### src/rtl/alu_bit_serial_seq_if.sv
// Request/response bundle for the bit-serial ALU sequencer.
// The master issues operations and the slave (the sequencer) returns status and results.
interface alu_bit_serial_seq_if #(
   parameter int unsigned WIDTH = 8
);
   logic             start;
   logic [WIDTH-1:0] a;
   logic [WIDTH-1:0] b;
   logic [1:0]       op;
   logic             busy;
   logic             done;
   logic [WIDTH-1:0] result;
   logic             cout;
   logic             ovf;

   modport master (
      output start, a, b, op,
      input  busy, done, result, cout, ovf
   );

   modport slave (
      input  start, a, b, op,
      output busy, done, result, cout, ovf
   );
endinterface

### src/rtl/alu_bit_serial_seq.sv
// Bit-serial sequencer: drives an external 1-bit ALU cell LSB first, one bit per clock,
// and accumulates the result, final carry and signed overflow.
module alu_bit_serial_seq #(
   parameter int unsigned WIDTH = 8
) (
   input  logic clk,
   input  logic rst,
   alu_bit_serial_seq_if.slave bus,
   output logic alu_a,
   output logic alu_b,
   output logic alu_cin,
   output logic alu_f1,
   output logic alu_f0,
   input  logic alu_res,
   input  logic alu_cout
);
   localparam int unsigned CW = (WIDTH > 2) ? $clog2(WIDTH) : 1;

   typedef enum logic [1:0] {
      IDLE = 2'd0,
      RUN  = 2'd1,
      DONE = 2'd2
   } state_t;

   state_t           state;
   state_t           next_state;
   logic [WIDTH-1:0] a_sh;
   logic [WIDTH-1:0] b_sh;
   logic [WIDTH-1:0] res_sh;
   logic [WIDTH-1:0] res_next;
   logic [WIDTH-1:0] result_q;
   logic [1:0]       op_q;
   logic [CW-1:0]    cnt;
   logic             carry;
   logic             cout_q;
   logic             ovf_q;
   logic             busy;
   logic             done;
   logic             last;
   logic             arith;
   logic             sub;

   assign arith = ~op_q[1];
   assign sub   = (op_q == 2'b01);
   assign last  = (cnt == CW'(WIDTH - 1));

   always_ff @(posedge clk or posedge rst) begin
      if (rst) state <= IDLE;
      else     state <= next_state;
   end

   always_comb begin
      next_state = state;
      busy       = 1'b0;
      done       = 1'b0;
      alu_a      = 1'b0;
      alu_b      = 1'b0;
      alu_cin    = 1'b0;
      alu_f1     = op_q[1];
      alu_f0     = op_q[0];
      res_next   = {alu_res, res_sh[WIDTH-1:1]};
      case (state)
         IDLE: begin
            if (bus.start) next_state = RUN;
         end
         RUN: begin
            busy    = 1'b1;
            alu_a   = a_sh[0];
            // Subtraction is A + ~B + 1; the +1 comes from the preset carry.
            alu_b   = b_sh[0] ^ sub;
            alu_cin = carry;
            if (last) next_state = DONE;
         end
         DONE: begin
            busy       = 1'b1;
            done       = 1'b1;
            next_state = IDLE;
         end
         default: next_state = IDLE;
      endcase
   end

   always_ff @(posedge clk or posedge rst) begin
      if (rst) begin
         a_sh     <= '0;
         b_sh     <= '0;
         res_sh   <= '0;
         result_q <= '0;
         op_q     <= '0;
         cnt      <= '0;
         carry    <= 1'b0;
         cout_q   <= 1'b0;
         ovf_q    <= 1'b0;
      end else begin
         case (state)
            IDLE: begin
               if (bus.start) begin
                  a_sh  <= bus.a;
                  b_sh  <= bus.b;
                  op_q  <= bus.op;
                  carry <= (bus.op == 2'b01);
                  cnt   <= '0;
               end
            end
            RUN: begin
               res_sh <= res_next;
               a_sh   <= {1'b0, a_sh[WIDTH-1:1]};
               b_sh   <= {1'b0, b_sh[WIDTH-1:1]};
               carry  <= arith & alu_cout;
               cnt    <= cnt + CW'(1);
               if (last) begin
                  result_q <= res_next;
                  cout_q   <= arith & alu_cout;
                  // Carry into the MSB differs from carry out of it on signed overflow.
                  ovf_q    <= arith & (carry ^ alu_cout);
               end
            end
            default: ;
         endcase
      end
   end

   assign bus.busy   = busy;
   assign bus.done   = done;
   assign bus.result = result_q;
   assign bus.cout   = cout_q;
   assign bus.ovf    = ovf_q;
endmodule

### src/flat_wrapper.sv
// flat-port wrapper written by rule: the top's interface ports become plain ports
module alu_bit_serial_seq_flat 
#(
   parameter int unsigned WIDTH = 8
)
  (clk, rst, alu_a, alu_b, alu_cin, alu_f1, alu_f0, alu_res, alu_cout, bus_start, bus_a, bus_b, bus_op, bus_busy, bus_done, bus_result, bus_cout, bus_ovf);
  alu_bit_serial_seq_if #(.WIDTH(WIDTH)) bus_i ();
  input  logic clk;
  input  logic rst;
  output logic alu_a;
  output logic alu_b;
  output logic alu_cin;
  output logic alu_f1;
  output logic alu_f0;
  input  logic alu_res;
  input  logic alu_cout;
  input wire logic [$bits(bus_i.start)-1:0] bus_start;
  input wire logic [$bits(bus_i.a)-1:0] bus_a;
  input wire logic [$bits(bus_i.b)-1:0] bus_b;
  input wire logic [$bits(bus_i.op)-1:0] bus_op;
  output wire logic [$bits(bus_i.busy)-1:0] bus_busy;
  output wire logic [$bits(bus_i.done)-1:0] bus_done;
  output wire logic [$bits(bus_i.result)-1:0] bus_result;
  output wire logic [$bits(bus_i.cout)-1:0] bus_cout;
  output wire logic [$bits(bus_i.ovf)-1:0] bus_ovf;
  assign bus_i.start = bus_start;
  assign bus_i.a = bus_a;
  assign bus_i.b = bus_b;
  assign bus_i.op = bus_op;
  assign bus_busy = bus_i.busy;
  assign bus_done = bus_i.done;
  assign bus_result = bus_i.result;
  assign bus_cout = bus_i.cout;
  assign bus_ovf = bus_i.ovf;
  alu_bit_serial_seq #(.WIDTH(WIDTH)) u_core (.clk(clk), .rst(rst), .bus(bus_i), .alu_a(alu_a), .alu_b(alu_b), .alu_cin(alu_cin), .alu_f1(alu_f1), .alu_f0(alu_f0), .alu_res(alu_res), .alu_cout(alu_cout));
endmodule
### config.mk
export PLATFORM = ihp-sg13g2
export DESIGN_NAME = alu_bit_serial_seq_flat
export DESIGN_NICKNAME = d
export VERILOG_FILES = /design/src/rtl/alu_bit_serial_seq_if.sv /design/src/rtl/alu_bit_serial_seq.sv /design/src/flat_wrapper.sv
export SDC_FILE = /design/constraint.sdc
export NUM_CORES = 1
export LEC_CHECK = 0
export BUFFER_PORTS_ARGS = -buffer_cell sg13g2_buf_2
export CAP_MARGIN = 25
export CORE_MARGIN = 20
export CORE_UTILIZATION = 43
export DETAILED_ROUTE_END_ITERATION = 8
export GPL_ROUTABILITY_DRIVEN = 0
export PLACE_DENSITY = 0.69
export SYNTH_ARGS = -nofsm -noshare
export SYNTH_HDL_FRONTEND = slang
export SYNTH_SLANG_ARGS = --single-unit
### constraint.sdc
create_clock -name clk -period 0.95 [get_ports clk]
set_input_delay 0.0475 -clock clk [delete_from_list [all_inputs] [get_ports clk]]
set_output_delay 0.0475 -clock clk [all_outputs]
set_load 0.05 [all_outputs]
==> results of run 1 <==
## Yosys cell counts
cell | count | area, um2
nor2_1 | 4 | 29.0
xnor2_1 | 2 | 29.0
buf_4 | 1 | 14.5
nor3_2 | 1 | 16.3
nor2b_1 | 7 | 63.5
dfrbpq_1 | 41 | 2010
nand3_1 | 1 | 9.07
buf_8 | 4 | 94.3
mux2_1 | 49 | 889
a22oi_1 | 2 | 21.7
inv_1 | 5 | 27.2
nand2_1 | 4 | 29.0
a21oi_1 | 1 | 9.07
nand4_1 | 2 | 21.8
buf_2 | 2 | 18.1
and2_1 | 3 | 27.2
or2_1 | 3 | 27.2
o21ai_1 | 7 | 63.5
nand2b_2 | 1 | 14.5
## routing by layer
layer | GRT usage (%) | routed length (um)
Metal5 | 0 | 0
Metal2 | 13.5 | 3500
Metal4 | 0 | 51
Metal3 | 7.95 | 2560
## per-stage QoR
stage	hold slack (ns)	std cells	setup TNS [ns]	setup WS, ns	utilization (%)
global placement	0.248	196	0	0.0582	52.9
global route	0.00660	221	-0.294	-0.0624	58.6
finish	0.0245	221	-0.00378	-0.00378	58.6
detailed placement	0.250	196	0	0.0159	52.9
CTS	0.00788	218	-0.0240	-0.0129	56.9
floorplan	0.176	140	0	0.0265	-
## path summary, 6_finish.rpt
check | endpoint | slack [ns] | cells past startpoint
max reg2reg | u_core.bus.result[1]$_DFFE_PP0P_ | -0.004 | 4
min reg2reg | u_core.bus.result[3]$_DFFE_PP0P_ | 0.32 | 1
min in group clk | u_core.op_q[1]$_DFFE_PP0P_ | 0.03 | 2
max in group asynchronous | u_core.a_sh[3]$_DFFE_PP0P_ | 0.59 | 4
min | u_core.cnt[0]$_DFFE_PP0P_ | 0.02 | 2
max | alu_cin | -0.004 | 4
## where the power goes
| group | total (mW) | internal (mW) | switching [mW] |
|---|---|---|---|
| clock network | 0.776 | 0.370 | 0.406 |
| logic | 3.05 | 1.69 | 1.36 |
| registers | 3.75 | 3.43 | 0.314 |
| total | 7.57 | 5.49 | 2.08 |
## layout make-up
type / count / area (um2)
Inverter: 5 / 29.0
Clock inverter: 7 / 38.1
Sequential cell: 41 / 2010
Timing Repair Buffer: 72 / 855
Fill cell: 396 / 3060
Clock buffer: 9 / 131
Multi-Input combinational cell: 87 / 1260
## sequential cells by signal, summed over array words and instances (netlist names)
| name | flops |
|---|---|
| u_core.bus.ovf | 1 |
| u_core.a_sh | 8 |
| u_core.bus.cout | 1 |
| u_core.cnt | 3 |
| u_core.b_sh | 8 |
| u_core.op_q | 2 |
| u_core.carry | 1 |
| u_core.bus.result | 8 |
| u_core.state | 2 |
| u_core.res_sh | 7 |
## repair_timing
| item | CTS | global route |
|---|---|---|
| hold buffers | 0 | 1 |
| cloned | 0 | 0 |
| gates resized for setup | 16 | 11 |
| setup endpoints to repair | 6 | 22 |
| endpoints found under the hold margin | 0 | 1 |
| setup buffers | 6 | 4 |
| pin swaps | 1 | 2 |
## critical path, delay by kind of cell, from the launching register on
kind / cells / cell delay (ns)
buf+inv: 2 / 0.20
flops: 1 / 0.21
simple gates: 2 / 0.27
## cell families after synthesis
group                     synth area share [%]
AOI/OAI and AO/OA                         2.76
DFF                                       58.9
xor gates and xnor gates                 0.851
buffers and inverters                     4.52
muxes                                     26.1
and+or+nand+nor                           6.96
==> run_results.csv, run 1 <==
group,metric,value,unit
sta,maxSlewHeadroom,90.2,%
sta,fin_skew,0.00764,ns
route,drt_iter0_drc,41,
finish,areaGrowthSynthToFinish,26.8,%
route,dr.pass1.iters,4,
logic_synthesis,avgSynthCellArea,24.4,um2
placed_design,hpwl,4.59,mm
route,routedWlPerCell,27.6,um
worst_setup_path,cp-start-kind,"register",
clocking,cts.sinks,41,
die,die_y,129,um
worst_setup_path,worstPathArrival,0.91,ns
logic_synthesis,ys_seq_area_share,58.9,%
clocking,cts_tree,"built",
outcome,violations,"setup timing",
die,taps,0,
worst_setup_path,r2r_start,"u_core.cnt[1]$_DFFE_PP0P_",
finish,insertedDiodeCount,0,
die,core-area,0.00738,mm2
route,antenna_left,0,
global_routing,antenna_found_initial,0,
clocking,clk-insertion-delay-late,0.23,ns
power_and_ir_drop,power.leakage,221,nW
clocking,cts_buffer_depth,2,
run,cap_violations,0,
placed_design,post_dp_cell_area,0.00391,mm2
finish,layout_common_cells,"mux2_1 (49), buf_2 (41), dfrbpq_1 (39), buf_1 (15), buf_8 (12)",
worst_setup_path,crit_chain,"nor2b_2 > buf_8 > and2_1 > buf_8",
route,via_count,1252,
logic_synthesis,netlist_area,0.00341,mm2
worst_setup_path,cpMostUsedCell,"buf_8",
clocking,cts_buffers,9,
worst_setup_path,cp-startpoint,"u_core.state[0]$_DFFE_PP0P_",
die,start_util,46.2,%
sta,drv_fanout,0,
sta,finalHoldViolCount,0,
power_and_ir_drop,power.density,1750,mW/mm2
route,viasPerCell,5.67,
worst_setup_path,endpoint_kind,"output pin",
die,io_pins,40,
sta,timing.final.ws_setup,-0.00378,ns
logic_synthesis,synthCells,140,
worst_setup_path,crit_type,"reg -> out",
sta,slew_viol_final,0,
worst_setup_path,crit_fanout,5,
global_routing,grt_pass1_wl,9.19,mm
worst_setup_path,cp.required,0.90,ns
power_and_ir_drop,ir_drop,9.30,mV
finish,design_area,0.00433,mm2
logic_synthesis,yosysWarnings,1,
outcome,status,"complete, but fails checks",
logic_synthesis,synth.distinct_cells,19,
logic_synthesis,ys_ff_latch,41,
global_routing,grt-ovfl-total,0,
clocking,root_buffer,"buf_4",
finish,nets,239,
global_routing,first_global_vias,1417,
worst_setup_path,max_stage_delay,0.21,ns
clocking,htree_levels,3,
finish,drive_gt1_share,33.5,%
die,die_x,129,um
sta,rsz0062_at_grt,"true",
sta,maxClockFrequency,1050,MHz
logic_synthesis,syn-num-nets,163,
die,rows,22,
global_routing,grt_max_degree,9,
power_and_ir_drop,fin_total_pwr,7.57,mW
route,finalWirelength,6.11,mm
worst_setup_path,cp_slowest_cell,"dfrbpq_2",
finish,layout_commonest_cell,"mux2_1",
sta,post-route-min-period,0.954,ns
sta,final.period_utilization,100,%
sta,worst_slew_pin_slew,0.247,ns
die,dieArea,0.0167,mm2
sta,setup_violations,1,
hold_path,min_path_type,"in -> async",
route,drc,0,
global_routing,grt_usage,5.20,%
clocking,clkTransAtPathRegs,0.05,ns
placed_design,io_buffers,39,
Note: power is estimated with default switching activity, not from simulation.
==> run 2, diff against run 1 <==
--- a/config.mk
+++ b/config.mk
@@ -8,10 +8,11 @@
 export BUFFER_PORTS_ARGS = -buffer_cell sg13g2_buf_2
 export CAP_MARGIN = 25
 export CORE_MARGIN = 20
-export CORE_UTILIZATION = 43
+export CORE_UTILIZATION = 49
 export DETAILED_ROUTE_END_ITERATION = 8
 export GPL_ROUTABILITY_DRIVEN = 0
-export PLACE_DENSITY = 0.69
+export PLACE_DENSITY = 0.77
+export SETUP_SLACK_MARGIN = 0.4
 export SYNTH_ARGS = -nofsm -noshare
 export SYNTH_HDL_FRONTEND = slang
 export SYNTH_SLANG_ARGS = --single-unit
==> run_results.csv, run 2 (same netlist as run 1, synthesis figures left out) <==
group,metric,value,unit
outcome,status,"finished clean",
worst_setup_path,max_stage_delay,0.20,ns
worst_setup_path,cp_slowest_cell,"dfrbpq_2",
run,cap_violations,0,
route,viasPerCell,5.72,
clocking,cts_buffers,9,
placed_design,hpwl,4.48,mm
clocking,clk-insertion-delay-late,0.23,ns
worst_setup_path,r2r_start,"u_core.state[1]$_DFFE_PP0P_",
finish,drive_gt1_share,41.1,%
global_routing,first_global_vias,1408,
worst_setup_path,r2r_setup_slack,0.03,ns
global_routing,grt_pass1_wl,9.86,mm
finish,insertedDiodeCount,0,
route,routedWlPerCell,27.8,um
finish,nets,249,
die,core-area,0.00659,mm2
sta,finalHoldViolCount,0,
sta,slew_viol_final,0,
global_routing,antenna_found_initial,0,
worst_setup_path,crit_type,"reg -> reg",
sta,post-route-min-period,0.925,ns
clocking,cts_hold_buf,0,
clocking,cts_tree,"built",
worst_setup_path,crit_chain,"nand2b_2 > nor3_2 > buf_8 > mux2_1",
global_routing,grt_usage,5.94,%
die,taps,0,
die,die_x,123,um
power_and_ir_drop,fin_total_pwr,7.98,mW
hold_path,hold_start,"bus_op[1]",
worst_setup_path,cp-start-kind,"register",
worst_setup_path,worstPathArrival,1.04,ns
hold_path,min_to,"u_core.op_q[1]$_DFFE_PP0P_",
route,antenna_left,0,
clocking,cts.sinks,41,
finish,areaGrowthSynthToFinish,34.4,%
route,metal2Wirelength,3.71,mm
finish,design_area,0.00459,mm2
sta,setup_violations,0,
route,dr.pass1.iters,4,
sta,fin_skew,0.00436,ns
placed_design,post_dp_cell_area,0.00386,mm2
global_routing,grt_max_degree,9,
placed_design,io_buffers,39,
clocking,htree_levels,3,
worst_setup_path,cp.required,1.06,ns
route,finalWirelength,6.42,mm
route,wl_metal4,186,um
route,via_count,1322,
sta,final.period_utilization,97.3,%
die,rows,21,
finish,layout_common_cells,"mux2_1 (49), buf_2 (28), buf_1 (27), dfrbpq_1 (26), buf_8 (24)",
clocking,clkTransAtPathRegs,0.04,ns
worst_setup_path,crit_fanout,6,
die,dieArea,0.0152,mm2
clocking,root_buffer,"buf_4",
die,start_util,51.8,%
sta,drv_fanout,0,
worst_setup_path,path_buf_inv,1,
worst_setup_path,endpoint_kind,"register",
power_and_ir_drop,power.density,1740,mW/mm2
die,die_y,123,um
route,drc,0,
route,wl_metal3,2.52,mm
clocking,cts_buffer_depth,2,
finish,layout_commonest_cell,"mux2_1",
worst_setup_path,cp_top_family,"simple AND/OR/NAND/NOR gates",
sta,worst_slew_pin_slew,0.228,ns
sta,maxClockFrequency,1080,MHz
power_and_ir_drop,power.leakage,170,nW
sta,finalSetupTns,0,ns
hold_path,hold_depth,2,
worst_setup_path,critical_path.reg2reg.endpoint,"u_core.bus.result[1]$_DFFE_PP0P_",
die,io_pins,40,
global_routing,grt-ovfl-total,0,
power_and_ir_drop,ir_drop,8.74,mV
hold_path,min_path_type,"in -> reg",
route,drt_iter0_drc,95,
sta,rsz0062_at_grt,"true",
sta,maxSlewHeadroom,90.9,%
worst_setup_path,ff2ff_path_depth,4,
[run 2: cell count changes in the layout (fill, tap and decap cells not counted), sizes merged]
cell and change:
buf +11, dlygate4sd3 -1
[run 2: how the worst max path moves through the flow]
| stage | startpoint | to | slack, ns | cells past startpoint |
|---|---|---|---|---|
| after floorplan | u_core.state[0]$_DFFE_PP0P_ | u_core.bus.cout$_DFFE_PP0P_ | 0.08 | 5 |
| after global placement | u_core.cnt[1]$_DFFE_PP0P_ | u_core.bus.cout$_DFFE_PP0P_ | 0.07 | 4 |
| after detailed placement | u_core.cnt[1]$_DFFE_PP0P_ | u_core.bus.result[0]$_DFFE_PP0P_ | 0.03 | 4 |
| after CTS | u_core.state[0]$_DFFE_PP0P_ | alu_cin | 0.04 | 4 |
| after global routing | u_core.state[0]$_DFFE_PP0P_ | alu_cin | -0.03 | 4 |
| final | u_core.state[1]$_DFFE_PP0P_ | u_core.bus.result[1]$_DFFE_PP0P_ | 0.03 | 4 |
[run 2: power by group]
part           internal, mW  switching (mW)
clock                 0.370           0.396
combinational          1.97            1.38
sequential             3.49           0.377
[run 2: area by class of cell]
class,count,area [um2]
Clock inverter,7,38.1
Inverter,5,34.5
Clock buffer,9,131
Fill cell,284,2000
Multi-Input combinational cell,87,1290
Sequential cell,41,2040
Timing Repair Buffer,82,1060
[run 2: stage by stage]
step	cells	utilization, %	hold WS, ns	setup slack [ns]
after floorplan	140	-	0.176	0.0840
after global placement	193	58.4	0.247	0.0719
after detailed placement	194	58.5	0.253	0.0349
after CTS	228	68.9	0.0160	0.0434
after global routing	231	69.6	0.00581	-0.0301
final	231	69.6	0.0191	0.0253
[run 2: metal layers]
layer   up-vias  global-route usage (%)  part of all wire, %
Metal1      698                       -                    -
Metal2      590                    16.3                   58
Metal3       34                    8.48                   39
Metal4        0                       0                  2.9
Metal5        -                       0                    0
[run 2: timing repair]
item / in CTS / in global routing
pin swaps: 4 / 5
endpoints found under the setup margin: 58 / 58
setup buffers: 18 / 3
resized for setup: 63 / 6
